`src/rtl/uart_rx_param.sv`:
```
// rtl/uart_rx_param.sv - parametrised UART receiver with 3-sample majority voting and error flags
module uart_rx_param #(
    parameter int CLK_DIV   = 2604,
    parameter int DATA_BITS = 8,
    parameter int PARITY    = 0,
    parameter int STOP_BITS = 1
) (
    input  logic                 clk,
    input  logic                 rst,
    input  logic                 RX,
    input  logic                 clr_rdy,
    output logic [DATA_BITS-1:0] rx_data,
    output logic                 rdy,
    output logic                 parity_err,
    output logic                 frame_err,
    output logic                 overrun,
    output logic                 busy
);

    typedef enum logic [2:0] {
        S_IDLE,
        S_START,
        S_DATA,
        S_PARITY,
        S_STOP,
        S_BRK
    } state_t;

    localparam logic [15:0] DIV_FULL  = 16'(CLK_DIV);
    localparam logic [15:0] DIV_HALF  = 16'(CLK_DIV / 2);
    localparam logic [3:0]  LAST_DATA = 4'(DATA_BITS - 1);
    localparam logic [3:0]  LAST_STOP = 4'(STOP_BITS - 1);

    state_t                 state_q, state_d;
    logic                   rx_meta_q, rx_s_q;
    logic [2:0]             maj_q;
    logic [15:0]            cnt_q, cnt_d;
    logic [3:0]             bit_q, bit_d;
    logic [DATA_BITS-1:0]   shift_q, shift_d;
    logic                   par_ok_q, par_ok_d;
    logic                   stop_err_q, stop_err_d;
    logic [DATA_BITS-1:0]   rx_data_q;
    logic                   rdy_q, parity_err_q, frame_err_q, overrun_q;
    logic                   commit, commit_ferr;
    logic                   samp, vote;

    assign samp = (cnt_q == 16'd1);
    assign vote = (maj_q[0] & maj_q[1]) | (maj_q[0] & maj_q[2]) | (maj_q[1] & maj_q[2]);

    // Two-flop synchroniser plus the 3-deep vote window; idle line level is 1
    always_ff @(posedge clk or posedge rst) begin
        if (rst) begin
            rx_meta_q <= 1'b1;
            rx_s_q    <= 1'b1;
            maj_q     <= 3'b111;
        end else begin
            rx_meta_q <= RX;
            rx_s_q    <= rx_meta_q;
            maj_q     <= {maj_q[1:0], rx_s_q};
        end
    end

    // Next-state and datapath decode; commit is a single-cycle strobe at the last stop sample
    always_comb begin
        state_d     = state_q;
        cnt_d       = cnt_q;
        bit_d       = bit_q;
        shift_d     = shift_q;
        par_ok_d    = par_ok_q;
        stop_err_d  = stop_err_q;
        commit      = 1'b0;
        commit_ferr = 1'b0;
        if (state_q != S_IDLE && state_q != S_BRK) begin
            cnt_d = samp ? DIV_FULL : cnt_q - 16'd1;
        end
        case (state_q)
            S_IDLE: begin
                if (!rx_s_q) begin
                    state_d    = S_START;
                    cnt_d      = DIV_HALF;
                    bit_d      = 4'd0;
                    par_ok_d   = 1'b1;
                    stop_err_d = 1'b0;
                end
            end
            S_START: begin
                if (samp) begin
                    state_d = vote ? S_IDLE : S_DATA;
                end
            end
            S_DATA: begin
                if (samp) begin
                    shift_d = {vote, shift_q[DATA_BITS-1:1]};
                    if (bit_q == LAST_DATA) begin
                        bit_d   = 4'd0;
                        state_d = (PARITY != 0) ? S_PARITY : S_STOP;
                    end else begin
                        bit_d = bit_q + 4'd1;
                    end
                end
            end
            S_PARITY: begin
                if (samp) begin
                    // Odd parity: total ones including the parity bit must be odd
                    par_ok_d = (PARITY == 1) ? (^shift_q ^ vote) : ~(^shift_q ^ vote);
                    state_d  = S_STOP;
                end
            end
            S_STOP: begin
                if (samp) begin
                    if (bit_q == LAST_STOP) begin
                        commit      = 1'b1;
                        commit_ferr = stop_err_q | ~vote;
                        state_d     = commit_ferr ? S_BRK : S_IDLE;
                    end else begin
                        stop_err_d = stop_err_q | ~vote;
                        bit_d      = bit_q + 4'd1;
                    end
                end
            end
            S_BRK: begin
                // Hold off until the line idles so a break cannot look like a new start
                if (rx_s_q) begin
                    state_d = S_IDLE;
                end
            end
            default: state_d = S_IDLE;
        endcase
    end

    // FSM state and frame-assembly registers
    always_ff @(posedge clk or posedge rst) begin
        if (rst) begin
            state_q    <= S_IDLE;
            cnt_q      <= 16'd0;
            bit_q      <= 4'd0;
            shift_q    <= '0;
            par_ok_q   <= 1'b1;
            stop_err_q <= 1'b0;
        end else begin
            state_q    <= state_d;
            cnt_q      <= cnt_d;
            bit_q      <= bit_d;
            shift_q    <= shift_d;
            par_ok_q   <= par_ok_d;
            stop_err_q <= stop_err_d;
        end
    end

    // Output word and sticky flags; a commit overrides a simultaneous clear
    always_ff @(posedge clk or posedge rst) begin
        if (rst) begin
            rx_data_q    <= '0;
            rdy_q        <= 1'b0;
            parity_err_q <= 1'b0;
            frame_err_q  <= 1'b0;
            overrun_q    <= 1'b0;
        end else if (commit) begin
            rx_data_q    <= shift_q;
            rdy_q        <= 1'b1;
            parity_err_q <= ~par_ok_q;
            frame_err_q  <= commit_ferr;
            overrun_q    <= clr_rdy ? 1'b0 : (overrun_q | rdy_q);
        end else if (clr_rdy) begin
            rdy_q        <= 1'b0;
            parity_err_q <= 1'b0;
            frame_err_q  <= 1'b0;
            overrun_q    <= 1'b0;
        end
    end

    assign rx_data    = rx_data_q;
    assign rdy        = rdy_q;
    assign parity_err = parity_err_q;
    assign frame_err  = frame_err_q;
    assign overrun    = overrun_q;
    assign busy       = (state_q != S_IDLE);

endmodule

```
`config.mk`:
```
export PLATFORM = ihp-sg13g2
export DESIGN_NAME = uart_rx_param
export DESIGN_NICKNAME = d
export VERILOG_FILES = /design/src/rtl/uart_rx_param.sv
export SDC_FILE = /design/constraint.sdc
export NUM_CORES = 1
export LEC_CHECK = 0
export BUFFER_PORTS_ARGS = -buffer_cell sg13g2_buf_2
export CAP_MARGIN = 10
export CORE_ASPECT_RATIO = 1.25
export CORE_MARGIN = 20
export CORE_UTILIZATION = 53
export CTS_CLUSTER_SIZE = 6
export DETAILED_ROUTE_END_ITERATION = 6
export PLACE_DENSITY = 0.77
export SETUP_SLACK_MARGIN = 0.1
export SLEW_MARGIN = 15
export SYNTH_ARGS = -nofsm -noshare
export SYNTH_HDL_FRONTEND = slang
export SYNTH_SLANG_ARGS = --single-unit
```
`constraint.sdc`:
```
create_clock -name clk -period 1.24 [get_ports clk]
set_input_delay 0.124 -clock clk [delete_from_list [all_inputs] [get_ports clk]]
set_output_delay 0.124 -clock clk [all_outputs]
set_load 0.05 [all_outputs]
```
==> results of run 1 <==
-- where the power goes --
group | internal, mW | switching, mW | total (mW)
sequential | 2.50 | 0.125 | 2.62
combinational | 0.384 | 0.480 | 0.864
clock | 0.291 | 0.341 | 0.632
total | 3.17 | 0.946 | 4.12
-- Yosys cell counts --
library cell  count
dfrbpq_1         50
o21ai_1          18
a21oi_1          16
nand2_1          16
mux2_1           15
inv_1            13
nand3_1          13
nor2_1           12
xnor2_1          11
a21o_1            8
nand2b_1          8
nor3_1            7
and2_1            6
nand4_1           6
xor2_1            5
buf_1             3
mux2_2            3
nor3_2            3
or2_1             3
nand2_2           2
nand3b_1          2
nor2_2            2
nor2b_1           2
nor4_2            2
or4_1             2
a221oi_1          1
and4_1            1
buf_2             1
buf_4             1
buf_8             1
nor4_1            1
or3_1             1
-- per-layer routing --
metal	vias to the layer above	global-route usage	wire (um)
Metal4	0	0	362
Metal2	886	0.150	3910
Metal3	65	0.0932	3060
Metal1	1018	-	-
Metal5	-	0	0
-- registers in the layout, indices dropped and copies added (netlist names) --
name        count
cnt_q          16
bit_q           4
shift_q         8
par_ok_q        1
rx_s_q          1
frame_err       1
rx_data         8
rx_meta_q       1
overrun         1
stop_err_q      1
maj_q           3
rdy             1
state_q         3
parity_err      1
-- worst paths after layout --
check | startpoint | endpoint | cells after the start
min | clr_rdy | overrun | 2
max | cnt_q[10] | bit_q[2] | 6
max in group asynchronous | rst | rx_data[2] | 4
max reg2reg | cnt_q[10] | bit_q[2] | 6
min in group asynchronous | rst | maj_q[0] | 2
min reg2reg | rx_meta_q | rx_s_q | 0
-- layout make-up --
| cell class | instances | area, um^2 |
|---|---|---|
| clock buffer | 10 | 138 |
| clock inverter | 6 | 32.7 |
| fill | 368 | 2740 |
| inverter | 13 | 74.4 |
| multi-input combinational | 166 | 1920 |
| sequential | 50 | 2460 |
| timing repair buffer | 73 | 662 |
-- kinds of logic after synthesis --
| group | share of synthesized area |
|---|---|
| xor+xnor | 0.0524 |
| compound gates | 0.0959 |
| buf+inv | 0.0315 |
| simple gates | 0.192 |
| mux | 0.0750 |
| flops | 0.553 |
-- per-stage QoR --
step,cells,setup TNS (ns),hold WS [ns],total power [mW],worst slack (ns)
5_1_grt,318,-0.104,0.000489,4.26,-0.0448
6_report,318,0,0.0253,4.12,0.0172
3_5_place_dp,279,-0.0220,0.184,3.30,-0.0220
2_1_floorplan,235,0,0.175,3.10,0.0612
4_1_cts,301,0,0.0155,3.98,0.0544
3_3_place_gp,279,0,0.186,3.28,0.0315
-- layout by cell type, fill, tap and decap left out, drive strengths merged --
cell | Yosys | layout
nor2 | 14 | 14
and2 | 6 | 6
nor2b | 2 | 2
xor2 | 5 | 5
inv | 13 | 19
nand2 | 18 | 18
or3 | 1 | 1
dfrbpq | 50 | 50
o21ai | 18 | 18
mux2 | 18 | 18
nand4 | 6 | 6
or4 | 2 | 2
nor3 | 10 | 10
and4 | 1 | 1
a221oi | 1 | 1
xnor2 | 11 | 11
a21o | 8 | 8
nand3 | 13 | 13
nor4 | 3 | 3
a21oi | 16 | 16
or2 | 3 | 3
buf | 6 | 82
nand2b | 8 | 8
nand3b | 2 | 2
dlygate4sd3 | 0 | 1
-- timing repair --
item	CTS	global route
resized for setup	12	17
hold buffers	1	0
endpoints found under the setup margin	35	39
pin swaps	10	28
hold endpoints to repair	1	0
setup buffers	5	17
-- worst max-delay path: stages, from the launching register on --
cell	delay, ns
dfrbpq_2	0.20
nor4_2	0.18
buf_2	0.12
and4_2	0.21
nand3_1	0.16
a21o_1	0.14
a21o_1	0.10
==> results by group, run 1 <==
Outcome
  – Status: complete, no violations

Logic synthesis
  – Syn avg cell area: 18.8 um^2
  – Synth Cell Area: 4430 um^2
  – Part of the Yosys area used for sequential elements: 0.553
  – Ys Warns: 1
  – Synth top area share: 0.553
  – Synth area leader: dfrbpq_1
  – Synthesis-stage register bit count: 50
  – Mapped Cells: 235
  – Syn Nets: 239
  – Yosys cell types: 32
  – Largest cells by area after synthesis: dfrbpq_1 (55%), mux2_1 (6.1%), o21ai_1 (3.7%), xnor2_1 (3.6%), a21oi_1 (3.3%)

Die
  – Die Y: 142 um
  – # Taps: 0
  – Area of the core: 8020 um^2
  – Ports: 17
  – Die X: 122 um
  – Starting density of the core: 0.552
  – DIE AREA: 17300 um^2
  – # rows: 26

Clocking
  – Latest clock arrival within the worst-skew pair: 0.23 ns
  – CTS Buf Count: 9
  – Sink Count: 50
  – Clock-pin slew on the worst setup and hold paths: 0.05 ns
  – H-tree levels: 3
  – Clk root buf: buf_4
  – CTS max path bufs: 2
  – CTS tree: built

Final layout
  – Post-route cell area: 5280 um^2
  – Post-layout util: 0.659
  – Share of layout cells above drive strength 1: 0.242
  – N_diodes: 0
  – # nets final: 317
  – Synth-to-Final Area Change: 19.3%

Detailed routing
  – Initial drt markers: 103
  – Routed len/inst: 23.1 um
  – DR vias/cell: 6.19
  – Post-route antenna net violation count: 0
  – Final WL: 7330 um
  – Pre-Repair DR Iteration Count: 4
  – # DRC: 0
  – Total number of vias: 1969

GRT
  – GR Overflow Total: 0
  – Vias in the first global route: 1933
  – Pin count of the biggest net entering global routing: 9
  – All-layer global routing usage: 0.0592
  – First-pass GRT wire length: 11300 um
  – Initial antenna violation count: 0

STA
  – RSZ-0062 raised after global routing: true
  – Minimum clock period: 1.22 ns
  – Final Skew: 0.00648 ns
  – Max frequency: 818 MHz
  – Setup-failing EPs final: 0
  – Final period utilization: 0.986
  – Rel. slew slack: 0.877
  – Hold Vio Cnt, Final: 0
  – Worst Max-Slew Pin Slew: 0.308 ns
  – Slew Viols, Final: 0
  – Max-fanout violation count: 0

Place
  – PortBufs: 16
  – Area of placed instances: 4780 um^2
  – GPL Wtd Cong: 0.473
  – DP HPWL: 4980 um

Worst setup path
  – WP data required: 1.36 ns
  – Worst path arrival time: 1.34 ns
  – Crit Path Category: reg -> reg
  – CP max FO: 4
  – CP Capture Type: flop
  – Startpoint types: flop
  – Reg2Reg Setup Slack: 0.02 ns

Run
  – Total of max-cap violations: 0

Power
  – Leak pwr: 206 nW
  – Cell Pwr Density: 779 nW/um^2
  – VDD IR max: 8020 uV

Hold path
  – Hold Path Class: in -> reg
(Power assumes the default switching activity.)
==> run 2: changes to the inputs <==
--- a/config.mk
+++ b/config.mk
@@ -13,6 +13,7 @@
 export CTS_CLUSTER_SIZE = 6
 export DETAILED_ROUTE_END_ITERATION = 6
 export PLACE_DENSITY = 0.77
+export RECOVER_POWER = 25
 export SETUP_SLACK_MARGIN = 0.1
 export SLEW_MARGIN = 15
 export SYNTH_ARGS = -nofsm -noshare
==> run 2 against run 1 <==
  * Sequential power about the same
  * Sequential cell count stayed put
  * Global-route usage stayed put
  * Power is essentially flat
  * Non-clock buffer count is the same
  * Design area fell by 0.10%
==> results by group, run 2 (synthesis results as in run 1) <==
Outcome
  – Status: complete, no violations

Die
  – Die X: 122 um
  – Die Y: 142 um
  – # rows: 26
  – DIE AREA: 17300 um^2
  – Starting density of the core: 0.552
  – # Taps: 0
  – Area of the core: 8020 um^2
  – Ports: 17

Worst setup path
  – WP data required: 1.36 ns
  – Startpoint types: flop
  – Reg2reg start: cnt_q[10]
  – CP max FO: 4
  – Max stage delay cell, worst path: and4_2
  – R2R cell count: 6
  – Reg2Reg Setup Slack: 0.02 ns
  – Crit-path most repeated cell: a21o_1
  – Worst reg2reg path endpoint: bit_q[2]
  – Worst path cell trace: nor4_2 -> buf_2 -> and4_2 -> nand3_1 -> a21o_1 -> a21o_1
  – CP Capture Type: flop
  – CP max stage delay: 0.21 ns
  – Crit Path Category: reg -> reg
  – Worst path arrival time: 1.34 ns

Hold path
  – Hold Path Class: in -> reg
  – Hold Crit Endpoint: overrun
  – Hold depth: 2
  – Hold_sp: clr_rdy

Final layout
  – Most frequent cells in the layout: dfrbpq_1 (44), buf_1 (42), buf_2 (26)
  – Fill cells: 371
  – # nets final: 317
  – Synth-to-Final Area Change: 19.2%
  – Biggest register: cnt_q
  – Share of layout cells above drive strength 1: 0.233
  – Max FFs per register: 16
  – N_diodes: 0
  – Most common cell after layout, fill and taps aside: dfrbpq_1

Power
  – Register share of total power: 0.637
  – Clock power frac: 0.154
  – Comb pwr share: 0.209
  – P_sw: 0.944 mW
  – Cell-internal power: 3.17 mW
  – VDD IR max: 8040 uV
  – Cell Pwr Density: 780 nW/um^2
  – Sw Ratio: 0.229
  – Overall power: 4.11 mW
  – Leak pwr: 206 nW

STA
  – Worst setup margin: 0.0170 ns
  – Max-fanout violation count: 0
  – Rel. slew slack: 0.879
  – Max frequency: 818 MHz
  – Hold Vio Cnt, Final: 0
  – Final period utilization: 0.986
  – Final Skew: 0.00702 ns
  – Setup-failing EPs final: 0
  – Minimum clock period: 1.22 ns
  – Hold WS: 0.0259 ns
  – Worst Max-Slew Pin Slew: 0.304 ns
  – Slew Viols, Final: 0
  – RSZ-0062 raised after global routing: true

Place
  – DP HPWL: 4980 um
  – DP Worst Slack: -0.0220 ns
  – GPL Wtd Cong: 0.473
  – PortBufs: 16

Clocking
  – CTS Buf Count: 9
  – Sink Count: 50
  – H-tree levels: 3
  – Latest clock arrival within the worst-skew pair: 0.23 ns
  – Clk root buf: buf_4
  – CTS tree: built
  – CTS max path bufs: 2
  – Clock-pin slew on the worst setup and hold paths: 0.05 ns

GRT
  – GR Overflow Total: 0
  – Metal3 Use GR: 0.0932
  – First-pass GRT wire length: 11300 um
  – Grt Metal4 use: 0
  – Metal2 GRT Util: 0.150
  – Vias in the first global route: 1933
  – Initial antenna violation count: 0
  – GRT busiest layer: Metal2
  – All-layer global routing usage: 0.0592
  – Pin count of the biggest net entering global routing: 9

Detailed routing
  – Routed wl Metal4: 378 um
  – Final WL: 7320 um
  – Metal3 wire len: 3050 um
  – DR vias/cell: 6.17
  – Initial drt markers: 103
  – Pre-Repair DR Iteration Count: 4
  – Post-route antenna net violation count: 0
  – Routed len/inst: 23.0 um
  – Total number of vias: 1962
  – Metal2 Routed Length: 3890 um
  – # DRC: 0

Run
  – Total of max-cap violations: 0
-- run 2: per-layer routing --
layer   up-vias  share of wire
Metal4        0          0.052
Metal3       65           0.42
Metal2      879           0.53
Metal1     1018              -
Metal5        -              0
-- run 2: worst max-delay path: cells and delay by family, from the launching register on --
| kind | cells | cell delay (ns) |
|---|---|---|
| buffers and inverters | 1 | 0.12 |
| flip-flops | 1 | 0.20 |
| AO/OA/AOI/OAI | 2 | 0.24 |
| AND/OR/NAND/NOR | 3 | 0.55 |
-- run 2: power by group through the flow --
stage | registers (mW) | clock network (mW) | logic (mW)
floorplan | 2.62 | 0 | 0.477
global route | 2.63 | 0.706 | 0.926
finish | 2.62 | 0.632 | 0.861
CTS | 2.61 | 0.650 | 0.719
detailed placement | 2.63 | 0 | 0.670
global placement | 2.62 | 0 | 0.655
-- run 2: how the worst max path moves through the flow --
stage / startpoint / endpoint / slack, ns / depth (start not counted)
floorplan: cnt_q[12] / rx_data[0] / 0.06 / 6
global placement: cnt_q[12] / par_ok_q / 0.03 / 6
detailed placement: cnt_q[12] / bit_q[0] / -0.02 / 7
CTS: cnt_q[10] / bit_q[2] / 0.05 / 6
global route: cnt_q[10] / bit_q[2] / -0.04 / 6
finish: cnt_q[10] / bit_q[2] / 0.02 / 6
-- run 2: area by class of cell --
class                   count  area (um^2)  area share
inverters                  13         72.6      0.0138
repair buffers             73          659       0.125
clock buffers              10          138      0.0261
clock inverters             6         32.7     0.00619
flip-flops and latches     50         2460       0.466
multi-input cells         166         1920       0.363
-- run 2: what timing repair did --
action	in CTS	in global routing
setup endpoints to repair	35	39
resized for setup	12	17
pin swaps	10	28
hold buffers	1	0
hold endpoints to repair	1	0
setup buffers	5	17
cloned	0	0
-- run 2: stage by stage --
stage / setup TNS, ns / utilization / std cells / cell area (um^2)
final: 0 / 0.658 / 318 / 5280
after global routing: -0.104 / 0.658 / 318 / 5280
after CTS: 0 / 0.633 / 301 / 5070
after detailed placement: -0.0220 / 0.596 / 279 / 4780
after global placement: 0 / 0.596 / 279 / 4780
after floorplan: 0 / - / 235 / 4440
==> run 3: changes to the inputs <==
==> constraint.sdc (replaced) <==
create_clock -name clk -period 1.1 [get_ports clk]
set_input_delay 0.11 -clock clk [delete_from_list [all_inputs] [get_ports clk]]
set_output_delay 0.11 -clock clk [all_outputs]
set_load 0.05 [all_outputs]
==> run 3 against run 2 <==
  * The flow now finishes with violations (setup timing)
  * Sequential cell count unchanged
  * Global-route usage increased by 0.18 points
  * Clock skew about the same
  * Critical path depth increased by 1
  * Via count increased by 4.7%
  * Combinational power increased by 31%
  * Non-clock buffer count increased by 35
  * Critical endpoint is now state_q[0]
  * Largest cell class unchanged
  * Highest routed layer unchanged
==> results by group, run 3 (synthesis results as in run 1) <==
STA
  – Hold Vio Cnt, Final: 0
  – Worst setup margin: -0.0777 ns
  – RSZ-0062 raised after global routing: true
  – Minimum clock period: 1.18 ns
  – Final period utilization: 1.07
  – Setup TNS: -0.794 ns
  – Final Skew: 0.00678 ns
  – Worst Max-Slew Pin Slew: 0.285 ns
  – Max-fanout violation count: 0
  – Rel. slew slack: 0.886
  – Slew Viols, Final: 0
  – Setup-failing EPs final: 30
  – Max frequency: 849 MHz

Worst setup path
  – Crit path max-delay family: compound AO/OA/AOI/OAI gates
  – Reg2reg start: cnt_q[10]
  – Startpoint types: flop
  – CP max stage delay: 0.19 ns
  – Critical Path Stages: 7
  – Max stage delay cell, worst path: dfrbpq_2
  – WP data required: 1.22 ns
  – Worst path arrival time: 1.30 ns
  – Crit Path Category: reg -> reg
  – R2R cell count: 7
  – CP max FO: 4
  – Crit path from: cnt_q[10]
  – CP Capture Type: flop
  – Buf/Inv on CP: 2
  – Worst path cell trace: nor4_2 -> nand4_1 -> buf_4 -> buf_2 -> o21ai_1 -> a21oi_1 -> a21o_1

Final layout
  – Sequential standard cell area: 2470 um^2
  – N_diodes: 0
  – Max FFs per register: 16
  – Biggest register: cnt_q
  – Post-route cell area: 5660 um^2
  – Most common cell after layout, fill and taps aside: buf_1
  – Most frequent cells in the layout: buf_1 (67), dfrbpq_1 (40), buf_2 (30)
  – # nets final: 352
  – Fill cells: 368
  – Multi-input gate area: 1930 um^2
  – Synth-to-Final Area Change: 27.8%
  – Layout Cells excl Fill: 353
  – Post-layout util: 0.706
  – Share of layout cells above drive strength 1: 0.261

GRT
  – All-layer global routing usage: 0.0610
  – Pin count of the biggest net entering global routing: 9
  – GR Overflow Total: 0
  – Initial antenna violation count: 0
  – First-pass GRT wire length: 11600 um
  – Vias in the first global route: 2021

Detailed routing
  – Total number of vias: 2055
  – Routed len/inst: 21.9 um
  – DR vias/cell: 5.82
  – Post-route antenna net violation count: 0
  – Pre-Repair DR Iteration Count: 4
  – Final WL: 7720 um
  – Initial drt markers: 95
  – # DRC: 0

Die
  – # Taps: 0
  – Starting density of the core: 0.552
  – # rows: 26
  – Area of the core: 8020 um^2
  – Die X: 122 um
  – Ports: 17
  – DIE AREA: 17300 um^2
  – Die Y: 142 um

Clocking
  – CTS Buf Count: 9
  – Latest clock arrival within the worst-skew pair: 0.23 ns
  – Clock-pin slew on the worst setup and hold paths: 0.05 ns
  – H-tree levels: 3
  – Clk root buf: buf_4
  – CTS max path bufs: 2
  – CTS tree: built
  – Sink Count: 50

Place
  – GPL Wtd Cong: 0.469
  – PortBufs: 16
  – Area of placed instances: 5100 um^2
  – Post-Place Cells: 310
  – DP HPWL: 5300 um

Run
  – Total of max-cap violations: 0

Power
  – Overall power: 4.76 mW
  – Cell-internal power: 3.68 mW
  – VDD IR max: 7800 uV
  – P_sw: 1.08 mW
  – Register share of total power: 0.614
  – Comb pwr share: 0.237
  – Leak pwr: 184 nW
  – Clock power frac: 0.149
  – Cell Pwr Density: 841 nW/um^2
  – Sw Ratio: 0.226

Hold path
  – Hold Path Class: in -> async

Outcome
  – Status: finished, violations left
  – Failing checks: setup timing
==> run 3: final timing paths <==
kind	end	slack (ns)
worst max-delay path	state_q[0]	-0.08
worst min-delay path	bit_q[1]	0.17
worst max register to register	state_q[0]	-0.08
worst min register to register	rx_s_q	0.19
max in group asynchronous	cnt_q[5]	0.45
min in group clk	rx_s_q	0.19
==> run 3: stage by stage <==
stage | setup slack [ns] | hold WS (ns)
5_1_grt | -0.175 | 0.171
4_1_cts | -0.0771 | 0.00426
2_1_floorplan | -0.0766 | 0.161
3_5_place_dp | -0.0654 | 0.186
3_3_place_gp | -0.0400 | 0.184
6_report | -0.0777 | 0.173
==> run 3: what timing repair did <==
item	CTS	global route
gates resized for setup	13	26
endpoints found under the hold margin	1	1
pin swaps	22	28
setup endpoints to repair	45	46
hold buffers	1	1
setup buffers	11	14
==> run 3: layout make-up <==
type,count,share of cell area
Sequential cell,50,0.436
Multi-Input combinational cell,166,0.342
Timing Repair Buffer,108,0.179
Clock buffer,10,0.0244
Inverter,13,0.0135
Clock inverter,6,0.00577
==> run 3: per-layer routing <==
| layer | share of wire | routed length (um) | GRT usage | vias to the layer above |
|---|---|---|---|---|
| Metal5 | 0 | 0 | 0 | - |
| Metal4 | 0.042 | 326 | 0 | 0 |
| Metal3 | 0.38 | 2950 | 0.0895 | 63 |
| Metal2 | 0.58 | 4450 | 0.162 | 901 |
| Metal1 | - | - | - | 1091 |
==> run 3: power groups by stage <==
stage	clock [mW]	combinational [mW]	sequential [mW]
2_1_floorplan	0	0.565	2.96
3_3_place_gp	0	0.888	2.93
3_5_place_dp	0	0.914	2.94
4_1_cts	0.739	0.994	2.91
5_1_grt	0.805	1.23	2.93
6_report	0.709	1.13	2.92
